--- config.mk ---
export PLATFORM = asap7
export DESIGN_NAME = bpm_scaler_div
export DESIGN_NICKNAME = d
export VERILOG_FILES = /design/src/rtl/bpm_scaler_div.sv
export SDC_FILE = /design/constraint.sdc
export NUM_CORES = 1
export LEC_CHECK = 0
export CORE_UTILIZATION = 45
export CORNER = TC
export CTS_BUF_LIST = BUFx16f_ASAP7_75t_R
export CTS_CLUSTER_SIZE = 30
export DETAILED_ROUTE_END_ITERATION = 10
export DONT_BUFFER_PORTS = 1
export PLACE_DENSITY = 0.63
export RECOVER_POWER = 100
export SYNTH_ARGS = -nofsm -noshare
export SYNTH_HDL_FRONTEND = slang
export SYNTH_SLANG_ARGS = --single-unit
--- constraint.sdc ---
# times in ps, capacitances in fF
create_clock -name clk -period 340 [get_ports clk]
set_input_delay 0 -clock clk [delete_from_list [all_inputs] [get_ports clk]]
set_output_delay 0 -clock clk [all_outputs]
set_load 1 [all_outputs]
--- src/rtl/bpm_scaler_div.sv ---
// Tempo-to-scaler converter: scaler = round(NUMERATOR / bpm) using a bit-serial
// restoring divider with a start/busy/done handshake and a held, registered result.
module bpm_scaler_div #(
   parameter int          IN_W      = 8,
   parameter int          OUT_W     = 20,
   parameter int unsigned NUMERATOR = 1000000,
   parameter int          NUM_W     = 21
) (
   input  logic             clk,
   input  logic             rst,
   input  logic             start,
   input  logic [IN_W-1:0]  bpm,
   output logic             busy,
   output logic             done,
   output logic [OUT_W-1:0] scaler,
   output logic             err
);

   localparam int CNT_W = (NUM_W > 2) ? $clog2(NUM_W) : 1;
   localparam int EXT_W = NUM_W + OUT_W;

   typedef enum logic [1:0] {
      IDLE = 2'd0,
      DIV  = 2'd1,
      FIN  = 2'd2
   } state_t;

   state_t state_r, state_s;

   logic [IN_W-1:0]  div_r;
   logic [NUM_W-1:0] dvd_r;   // dividend bits leave at the MSB, quotient bits enter at the LSB
   logic [IN_W:0]    rem_r;
   logic [CNT_W-1:0] cnt_r;
   logic             busy_r;
   logic             done_r;
   logic             err_r;
   logic [OUT_W-1:0] scaler_r;

   logic [IN_W:0]    rem_shift_s;
   logic [IN_W:0]    rem_next_s;
   logic             q_bit_s;
   logic [EXT_W-1:0] quot_ext_s;
   logic             sat_s;

   // One restoring step plus the saturation / divide-by-zero decision.
   always_comb begin
      rem_shift_s = (rem_r << 1'b1) | (IN_W+1)'(dvd_r[NUM_W-1]);
      rem_next_s  = rem_shift_s;
      q_bit_s     = 1'b0;
      if (rem_shift_s >= {1'b0, div_r}) begin
         rem_next_s = rem_shift_s - {1'b0, div_r};
         q_bit_s    = 1'b1;
      end else begin
         rem_next_s = rem_shift_s;
         q_bit_s    = 1'b0;
      end
      quot_ext_s = EXT_W'(dvd_r);
      sat_s      = (div_r == {IN_W{1'b0}}) || (quot_ext_s > EXT_W'({OUT_W{1'b1}}));
   end

   // Next-state logic.
   always_comb begin
      state_s = state_r;
      case (state_r)
         IDLE: begin
            if (start) begin
               state_s = DIV;
            end else begin
               state_s = IDLE;
            end
         end
         DIV: begin
            if (cnt_r == {CNT_W{1'b0}}) begin
               state_s = FIN;
            end else begin
               state_s = DIV;
            end
         end
         FIN:     state_s = IDLE;
         default: state_s = IDLE;
      endcase
   end

   // State register.
   always_ff @(posedge clk or posedge rst) begin
      if (rst) begin
         state_r <= IDLE;
      end else begin
         state_r <= state_s;
      end
   end

   // Divider datapath and registered outputs.
   always_ff @(posedge clk or posedge rst) begin
      if (rst) begin
         div_r    <= {IN_W{1'b0}};
         dvd_r    <= {NUM_W{1'b0}};
         rem_r    <= {(IN_W+1){1'b0}};
         cnt_r    <= {CNT_W{1'b0}};
         busy_r   <= 1'b0;
         done_r   <= 1'b0;
         err_r    <= 1'b0;
         scaler_r <= {OUT_W{1'b1}};
      end else begin
         done_r <= 1'b0;
         busy_r <= (state_s != IDLE);
         case (state_r)
            IDLE: begin
               if (start) begin
                  div_r <= bpm;
                  dvd_r <= NUM_W'(NUMERATOR) + NUM_W'(bpm >> 1'b1);
                  rem_r <= {(IN_W+1){1'b0}};
                  cnt_r <= CNT_W'(NUM_W - 1);
               end
            end
            DIV: begin
               dvd_r <= {dvd_r[NUM_W-2:0], q_bit_s};
               rem_r <= rem_next_s;
               if (cnt_r != {CNT_W{1'b0}}) begin
                  cnt_r <= cnt_r - CNT_W'(1);
               end
            end
            FIN: begin
               done_r   <= 1'b1;
               err_r    <= sat_s;
               scaler_r <= sat_s ? {OUT_W{1'b1}} : quot_ext_s[OUT_W-1:0];
            end
            default: begin
               done_r <= 1'b0;
            end
         endcase
      end
   end

   assign busy   = busy_r;
   assign done   = done_r;
   assign scaler = scaler_r;
   assign err    = err_r;

endmodule

==> flow_metrics.env, run 1 <==
export IMPL_grtUsageTotal_pct=8.08
export IMPL_m4_length_um=88
export IMPL_coreArea_um2=107
export IMPL_grt_pass1_vias=3083
export IMPL_wire_per_inst_um=1.94
export IMPL_drt_iter0_drc=79
export IMPL_numCtsBuffers=9
export IMPL_path_class="flop to flop"
export IMPL_maxSlewHeadroom_pct=0.279
export IMPL_wl_m3_um=471
export IMPL_yosys_top_cells_area="DFFASRHQNx1, AOI22x1, AO21x1"
export IMPL_synthArstFlopShare_pct=100
export IMPL_slowest_delay_ps=59
export IMPL_yosysSeqAreaShare_pct=51.3
export IMPL_synth_top_area_share_pct=51.3
export IMPL_crit_path_top_delay_cell="DFFASRHQNx1"
export IMPL_ys_flop_type="DFFASRHQNx1"
export IMPL_place_congestion=0.563
export IMPL_grt_start_max_net_pins=31
export IMPL_cts_root_buffer="BUFx16f"
export IMPL_dr_pass1_iters=4
export IMPL_peakVddDrop_mv=7.62
export IMPL_drt_vias_per_instance=6.78
export IMPL_cp_max_fo=5
export IMPL_netlist_area_um2=49.5
export IMPL_clock_sinks=67
export IMPL_holdWs_ps=1.17
export IMPL_clkTransAtPathRegs_ps=11
export IMPL_synth_warnings=1
export IMPL_grt_overflow=0
export IMPL_drc=0
export IMPL_initial_utilization_pct=46.3
export IMPL_p_leak_uw=0.0381
export IMPL_cp_start_kind="flop"
export IMPL_critPathArrivalTime_ps=346
export IMPL_fin_setup_tns_ps=0
export IMPL_row_count=38
export IMPL_rsz0062_at_grt="false"
export IMPL_cts_buffer_depth=2
export IMPL_r2r_start="div_r[0]"
export IMPL_vias=3358
export IMPL_power_uw=1450
export IMPL_setup_viol=0
export IMPL_syn_to_final_growth_pct=21.3
export IMPL_wl_m2_um=377
export IMPL_highest_layer="M5"
export IMPL_dp_hpwl_um=656
export IMPL_grt_first_pass_wirelength_mm=1.57
export IMPL_outcome="complete, no violations"
export IMPL_die_y_um=12.5
export IMPL_final_util_pct=56.2
export IMPL_pin_count=34
export IMPL_htree_num_levels=3
export IMPL_max_freq_ghz=3.08
export IMPL_post_cts_setup_buffers=0
export IMPL_syn_inst=311
export IMPL_dieArea_um2=156
export IMPL_final_cell_mix="DFFASRHQNx1, TIEHIx1, INVx1"
export IMPL_tightest_slew_ps=319
export IMPL_powerDensity_nw_per_um2=24100
export IMPL_cap_violations=0
export IMPL_slew_viol_final=0
export IMPL_critPathRequiredTime_ps=362
export IMPL_hold_path_startpoint="start"
export IMPL_synth_top_cell_by_area="DFFASRHQNx1"
export IMPL_min_path_type="input pin to flop"
export IMPL_n_antenna_cell=0
export IMPL_finalCritPeriodShare_pct=95.4
export IMPL_fin_crit_ps=324
export IMPL_drtAntennaViolNets=0
export IMPL_end_kind="flop"
export IMPL_die_w_um=12.5
export IMPL_hold_viol_final=0
export IMPL_insertion_delay_ps=48
export IMPL_io_buffers=0
export IMPL_cts_tree="done"
export IMPL_startpoint="div_r[0]"
export IMPL_finalNetCount=426
export IMPL_yosysUniqueCellTypes=36
export IMPL_fin_skew_ps=5.42
export IMPL_cp_cell_sequence="INVx1, AND2x2, FAx1, MAJx2, MAJx2, XNOR2x2, AO21x1, XNOR2x2, OAI22x1"
export IMPL_layout_drive_gt1_share_pct=27.7
export IMPL_syn_avg_cell_area_um2=0.159
export IMPL_synth_seq_cells=67
export IMPL_wl_um=958
-- cell type report --
cell class              count  area, um2
tie cells                  67       2.93
clock buffers               9       2.89
fillers                   555       46.9
repair buffers             45       3.40
flip-flops and latches     67       25.4
well taps                  76       2.22
inverters                  50       2.26
multi-input cells         174       20.3
clock inverters             7      0.656
-- Yosys cell counts (2+ instances only) --
cell type / n
OA211x2: 8
AO32x1: 3
OR2x2: 2
OAI21x1: 2
INVx2: 3
NAND2x1: 19
AOI22x1: 26
BUFx2: 15
AO222x2: 3
XNOR2x2: 7
OAI22x1: 15
OR3x1: 3
INVx1: 46
BUFx3: 3
AOI21x1: 7
AND3x1: 7
OR4x1: 2
DFFASRHQNx1: 67
AO21x1: 25
AND2x2: 11
MAJx2: 4
AO22x2: 2
AO221x1: 3
NAND3x1: 2
NOR2x1: 3
OA21x2: 13
-- sequential cells by signal (all words and copies together), names as in the netlist --
register  flops
dvd_r        21
cnt_r         5
div_r         8
busy          1
err           1
done          1
scaler       20
rem_r         8
state_r       2
-- metal layers --
| metal | vias to the layer above | track usage [%] |
|---|---|---|
| M1 | 1211 | - |
| M2 | 1921 | 19.3 |
| M3 | 206 | 15.9 |
| M4 | 20 | 2.46 |
| M5 | 0 | 2.03 |
| M6 | 0 | 0 |
| M7 | - | 0 |
-- power by group --
group | total (uW) | leakage [uW] | switching (uW) | internal, uW
registers | 499 | 0.0115 | 117 | 382
clock network | 310 | 0.00540 | 117 | 192
logic | 639 | 0.0212 | 310 | 329
-- final timing paths --
path	slack (ps)	cells after the start	to
worst max-delay path	16	9	rem_r[4]
worst min-delay path	1	4	dvd_r[6]
worst max register to register	16	9	rem_r[4]
worst min register to register	57	1	scaler[12]
max in group asynchronous	136	4	cnt_r[1]
min in group asynchronous	47	3	rem_r[3]
-- cells by family (layout without fill, tap and decap cells) --
| logic type | Yosys count | after routing | synth area share, % |
|---|---|---|---|
| AOI/OAI and AO/OA | 109 | 109 | 27.1 |
| buffers and inverters | 69 | 111 | 7.59 |
| DFF | 67 | 67 | 51.3 |
| and+or+nand+nor | 51 | 51 | 9.48 |
| xor gates and xnor gates | 9 | 9 | 2.94 |
| adders and majority gates | 5 | 5 | 1.47 |
| other | 1 | 67 | 0.0883 |
-- worst max-delay path: cells and delay by family (launching register included) --
| family | cells | cell delay, ps |
|---|---|---|
| adder cells (fa/ha/maj) | 3 | 92 |
| flip-flops | 1 | 59 |
| buffers and inverters | 1 | 25 |
| AO/OA/AOI/OAI | 2 | 30 |
| XOR/XNOR | 2 | 64 |
| AND/OR/NAND/NOR | 1 | 28 |
-- timing repair --
item,CTS,global route
hold buffers,29,0
gates resized for setup,0,0
hold endpoints to repair,33,0
-- through the flow --
stage | cell area, um2 | instances | setup slack, ps
after floorplan | 52.4 | 377 | 24.0
after detailed placement | 54.5 | 450 | 17.9
final | 60.1 | 495 | 15.7
after global routing | 60.1 | 495 | 6.65
after global placement | 54.5 | 450 | 23.4
after CTS | 60.2 | 495 | 18.7
Note: power is estimated with default switching activity, not from simulation.
==> inputs of run 2 (changes only) <==
==> constraint.sdc (replaced) <==
# times in ps, capacitances in fF
create_clock -name clk -period 395 [get_ports clk]
set_input_delay 0 -clock clk [delete_from_list [all_inputs] [get_ports clk]]
set_output_delay 0 -clock clk [all_outputs]
set_load 1 [all_outputs]
==> flow_metrics.env, run 2 (synthesized netlist as in run 1, its figures left out) <==
export IMPL_max_freq_ghz=2.82
export IMPL_largest_reg_flops=21
export IMPL_initial_utilization_pct=46.3
export IMPL_grt_first_pass_wirelength_mm=1.54
export IMPL_coreArea_um2=107
export IMPL_drt_iter0_drc=80
export IMPL_p_leak_uw=0.0370
export IMPL_holdWs_ps=4.94
export IMPL_die_w_um=12.5
export IMPL_crit_top_cell="AND2x2"
export IMPL_path_class="flop to flop"
export IMPL_slowest_delay_ps=85
export IMPL_peakVddDrop_mv=6.75
export IMPL_insertion_delay_ps=48
export IMPL_vias=3330
export IMPL_hold_viol_final=0
export IMPL_drt_vias_per_instance=6.85
export IMPL_row_count=38
export IMPL_rr_endpoint="dvd_r[12]"
export IMPL_max_flop_register="dvd_r"
export IMPL_numCtsBuffers=9
export IMPL_syn_to_final_growth_pct=19.5
export IMPL_cts_buffer_depth=2
export IMPL_pin_count=34
export IMPL_htree_num_levels=3
export IMPL_io_buffers=0
export IMPL_crit_path_top_delay_cell="DFFASRHQNx1"
export IMPL_r2r_start="state_r[1]"
export IMPL_dieArea_um2=156
export IMPL_critPathArrivalTime_ps=374
export IMPL_drc=0
export IMPL_cp_cell_sequence="AND2x2, NAND2x1, AND2x2, INVx1, BUFx2, OAI22x1"
export IMPL_finalCritPeriodShare_pct=89.8
export IMPL_slew_viol_final=0
export IMPL_post_cts_setup_buffers=0
export IMPL_whs_path_depth=4
export IMPL_rsz0062_at_grt="false"
export IMPL_end_kind="flop"
export IMPL_fin_crit_ps=355
export IMPL_grt_overflow=0
export IMPL_tightest_slew_ps=296
export IMPL_cp_start_kind="flop"
export IMPL_clkTransAtPathRegs_ps=11
export IMPL_cts_tree="done"
export IMPL_layout_drive_gt1_share_pct=25.4
export IMPL_final_cell_mix="DFFASRHQNx1, TIEHIx1, INVx1"
export IMPL_holdPathEnd="dvd_r[7]"
export IMPL_hold_path_startpoint="start"
export IMPL_fin_skew_ps=4.84
export IMPL_grtUsageTotal_pct=8.04
export IMPL_postLayoutCellArea_um2=59.2
export IMPL_dr_pass1_iters=4
export IMPL_setup_viol=0
export IMPL_cap_violations=0
export IMPL_min_path_type="input pin to flop"
export IMPL_holdBufCountCts=30
export IMPL_postPlaceCellArea_um2=53.7
export IMPL_dp_hpwl_um=646
export IMPL_critPathRequiredTime_ps=414
export IMPL_die_y_um=12.5
export IMPL_fin_setup_tns_ps=0
export IMPL_outcome="complete, no violations"
export IMPL_wire_per_inst_um=2.00
export IMPL_rrSetupSlack_ps=40
export IMPL_n_antenna_cell=0
export IMPL_finalNetCount=417
export IMPL_reg2reg_depth=6
export IMPL_drtAntennaViolNets=0
export IMPL_clock_sinks=67
export IMPL_maxSlewHeadroom_pct=7.58
export IMPL_cts_repair_resized=0
export IMPL_powerDensity_nw_per_um2=20800
export IMPL_place_congestion=0.547
export IMPL_wl_um=970
export IMPL_grt_pass1_vias=2949
export IMPL_cp_max_fo=15
export IMPL_cts_root_buffer="BUFx16f"
export IMPL_grt_start_max_net_pins=31
run 2: worst max-delay path by stage:
| stage | start | to | slack [ps] | depth (start not counted) |
|---|---|---|---|---|
| 2_1_floorplan | dvd_r[20] | rem_r[4] | 79 | 8 |
| 3_3_place_gp | div_r[2] | rem_r[1] | 50 | 7 |
| 3_5_place_dp | div_r[2] | rem_r[1] | 49 | 7 |
| 4_1_cts | div_r[2] | rem_r[1] | 51 | 7 |
| 5_1_grt | state_r[1] | dvd_r[10] | 29 | 6 |
| 6_report | state_r[1] | dvd_r[12] | 40 | 6 |
run 2: power breakdown:
part | total, uW | switching (uW) | internal, uW
clock | 261 | 97.6 | 163
combinational | 528 | 256 | 272
sequential | 440 | 112 | 329
total | 1230 | 466 | 764
run 2: area by class of cell:
cell class                      count  area (um2)
Inverter                           50        2.25
Tie cell                           67        2.93
Clock buffer                        9        2.89
Multi-Input combinational cell    174        20.3
Timing Repair Buffer               36        2.65
Sequential cell                    67        25.4
Tap cell                           76        2.22
Clock inverter                      7       0.554
Fill cell                         575        47.7
run 2: metrics by stage:
stage                     utilization [%]  total power (uW)  instances  setup WS (ps)
final                                55.3              1230        486           40.2
after global routing                 55.3              1270        486           29.2
after CTS                            55.5              1240        486           50.7
after detailed placement             50.2               953        440           49.2
after global placement               50.2               947        440           49.8
after floorplan                         -               905        377           79.0
run 2: layer usage:
layer  up-vias  wire (um)  track usage (%)
M6           0          0                0
M2        1904        388             19.5
M5           0         20             2.17
M3         215        469             15.3
M4          19         90             2.72
M7           -          0                0
M1        1192          -                -
run 2: critical path: cells and delay by family (launching register included):
| kind | cells | cell delay (ps) |
|---|---|---|
| DFF | 1 | 85 |
| buffers and inverters | 2 | 88 |
| AOI/OAI and AO/OA | 1 | 24 |
| and+or+nand+nor | 3 | 124 |
==> inputs of run 3 (changes only) <==
--- a/config.mk
+++ b/config.mk
@@ -5,6 +5,7 @@
 export SDC_FILE = /design/constraint.sdc
 export NUM_CORES = 1
 export LEC_CHECK = 0
+export ABC_AREA = 1
 export CORE_UTILIZATION = 45
 export CORNER = TC
 export CTS_BUF_LIST = BUFx16f_ASAP7_75t_R
@@ -16,3 +17,4 @@
 export SYNTH_ARGS = -nofsm -noshare
 export SYNTH_HDL_FRONTEND = slang
 export SYNTH_SLANG_ARGS = --single-unit
+export TNS_END_PERCENT = 100
==> flow_metrics.env, run 3 <==
export IMPL_holdPathEnd="busy"
export IMPL_wl_um=934
export IMPL_dp_slack_ps=64.7
export IMPL_cts_tree="done"
export IMPL_m4_length_um=80
export IMPL_syn_to_final_growth_pct=18.0
export IMPL_place_congestion=0.546
export IMPL_drtAntennaViolNets=0
export IMPL_pwr_share_comb_pct=50.1
export IMPL_r2r_start="state_r[0]"
export IMPL_dr_pass1_iters=4
export IMPL_layout_commonest_cell="INVx1"
export IMPL_die_w_um=12.8
export IMPL_numCtsBuffers=9
export IMPL_p_seq_share_pct=31.3
export IMPL_syn_inst=374
export IMPL_coreArea_um2=113
export IMPL_largest_reg_flops=21
export IMPL_finalNetCount=476
export IMPL_clock_sinks=67
export IMPL_min_path_type="input pin to flop"
export IMPL_grt_overflow=0
export IMPL_crit_top_cell="INVx1"
export IMPL_setup_slack_ps=41.9
export IMPL_slew_viol_final=42
export IMPL_critPathRequiredTime_ps=422
export IMPL_synthArstFlopShare_pct=100
export IMPL_final_cell_mix="INVx1, DFFASRHQNx1, TIEHIx1"
export IMPL_crit_buf_inv=2
export IMPL_dp_hpwl_um=665
export IMPL_max_freq_ghz=2.83
export IMPL_max_flop_register="dvd_r"
export IMPL_yosys_top_cells_area="DFFASRHQNx1, AO21x1, INVx1"
export IMPL_rsz0062_at_grt="false"
export IMPL_drt_iter0_drc=86
export IMPL_initial_utilization_pct=46.2
export IMPL_dieArea_um2=163
export IMPL_cts_buffer_depth=2
export IMPL_cap_violations=0
export IMPL_setup_viol=0
export IMPL_netlist_area_um2=52.3
export IMPL_pin_count=34
export IMPL_path_class="flop to flop"
export IMPL_io_buffers=0
export IMPL_grt_first_pass_wirelength_mm=1.56
export IMPL_reg2reg_depth=5
export IMPL_crit_path_top_delay_cell="INVx1"
export IMPL_end_kind="flop"
export IMPL_n_antenna_cell=0
export IMPL_synth_top_cells_by_count="INVx1, DFFASRHQNx1, AO21x1, OA21x2, NOR2x1"
export IMPL_drc=0
export IMPL_insertion_delay_ps=48
export IMPL_grtUsageTotal_pct=7.32
export IMPL_fin_crit_ps=353
export IMPL_tightest_slew_ps=412
export IMPL_wire_per_inst_um=1.71
export IMPL_synth_top_area_share_pct=48.6
export IMPL_synth_warnings=1
export IMPL_cts_root_buffer="BUFx16f"
export IMPL_p_clk_share_pct=18.6
export IMPL_powerDensity_nw_per_um2=22200
export IMPL_die_y_um=12.8
export IMPL_critPathArrivalTime_ps=380
export IMPL_power_internal_uw=828
export IMPL_cp_start_kind="flop"
export IMPL_maxSlewHeadroom_pct=-28.8
export IMPL_hold_viol_final=0
export IMPL_hold_path_startpoint="start"
export IMPL_wl_m2_um=382
export IMPL_netSwitchingPower_uw=545
export IMPL_rr_endpoint="dvd_r[14]"
export IMPL_row_count=39
export IMPL_yosysUniqueCellTypes=31
export IMPL_outcome="finished, violations left"
export IMPL_slowest_delay_ps=93
export IMPL_synth_seq_cells=67
export IMPL_layout_drive_gt1_share_pct=21.4
export IMPL_drt_vias_per_instance=6.33
export IMPL_synth_most_common_cell="INVx1"
export IMPL_switching_share_pct=39.7
export IMPL_fin_setup_tns_ps=0
export IMPL_vias=3458
export IMPL_yosysSeqAreaShare_pct=48.6
export IMPL_rrSetupSlack_ps=42
export IMPL_wl_m3_um=447
export IMPL_p_leak_uw=0.0403
export IMPL_cp_max_fo=28
export IMPL_ys_flop_type="DFFASRHQNx1"
export IMPL_grt_start_max_net_pins=42
export IMPL_peakVddDrop_mv=9.44
export IMPL_htree_num_levels=3
export IMPL_whs_path_depth=2
export IMPL_syn_avg_cell_area_um2=0.140
export IMPL_fin_skew_ps=3.44
export IMPL_post_cts_setup_buffers=0
export IMPL_cp_cell_sequence="NOR2x1, AO21x1, INVx1, AO32x1, INVx1"
export IMPL_violations="slew limit"
export IMPL_critPathTopFamily="compound AO/OA/AOI/OAI gates"
export IMPL_finalCritPeriodShare_pct=89.4
export IMPL_grt_pass1_vias=3275
export IMPL_synth_top_cell_by_area="DFFASRHQNx1"
export IMPL_clkTransAtPathRegs_ps=10
[run 3: cell count changes after synthesis, moves of 8 or more]
cell / delta
AOI22x1: -26
OA211x2: -8
INVx1: +30
OAI21x1: +14
AO32x1: +10
AO21x1: +27
NOR2x1: +24
OAI22x1: -14
OA21x2: +16
[run 3: metrics by stage]
step / utilization, % / std cells / hold slack, ps / total power (uW) / area (um2)
after floorplan: - / 440 / 7.90 / 1060 / 55.2
after global placement: 49.9 / 506 / 8.14 / 1100 / 56.5
after detailed placement: 49.9 / 506 / 8.36 / 1110 / 56.5
after CTS: 54.7 / 546 / 0.414 / 1380 / 61.9
after global routing: 54.6 / 546 / -0.716 / 1430 / 61.7
final: 54.6 / 546 / 0.300 / 1370 / 61.7
[run 3: routing by layer]
layer | vias up | part of all wire (%) | global-route usage [%]
M6 | 0 | 0 | 0
M5 | 0 | 2.5 | 2.03
M1 | 1304 | - | -
M4 | 32 | 8.6 | 1.87
M2 | 1956 | 41 | 17.6
M7 | - | 0 | 0
M3 | 166 | 48 | 14.5
[run 3: cells by family after synthesis]
kind of cell | after synthesis | synth area share, %
AOI/OAI and AO/OA | 126 | 24.8
buffers and inverters | 98 | 9.78
DFF | 67 | 48.6
and+or+nand+nor | 66 | 11.8
xor gates and xnor gates | 14 | 4.35
adders and majority gates | 2 | 0.641
other | 1 | 0.0836
[run 3: area by class of cell]
class,instances,area (um2)
repair buffers,31,2.27
well taps,78,2.27
tie cells,67,2.93
inverters,80,3.51
fillers,627,51.4
clock buffers,9,2.89
clock inverters,6,0.700
multi-input cells,208,21.8
flip-flops and latches,67,25.4
[run 3: worst max path at each step]
| stage | startpoint | to | slack, ps | cells after the start |
|---|---|---|---|---|
| global placement | rem_r[1] | rem_r[0] | 73 | 9 |
| CTS | rem_r[1] | rem_r[0] | 66 | 9 |
| finish | state_r[0] | dvd_r[14] | 42 | 5 |
| global route | state_r[0] | dvd_r[9] | 30 | 5 |
| detailed placement | rem_r[1] | rem_r[0] | 65 | 9 |
| floorplan | rst | scaler[0] | 106 | 1 |
[run 3: power groups by stage]
| stage | Combinational, uW | Sequential (uW) | Clock [uW] |
|---|---|---|---|
| 4_1_cts | 692 | 431 | 259 |
| 5_1_grt | 729 | 437 | 265 |
| 3_3_place_gp | 670 | 433 | 0 |
| 3_5_place_dp | 673 | 434 | 0 |
| 2_1_floorplan | 638 | 420 | 0 |
| 6_report | 688 | 430 | 256 |
[run 3: timing repair]
item / CTS / global route
hold buffers: 25 / 0
setup endpoints to repair: 0 / 0
gates resized for setup: 0 / 0
hold endpoints to repair: 38 / 0
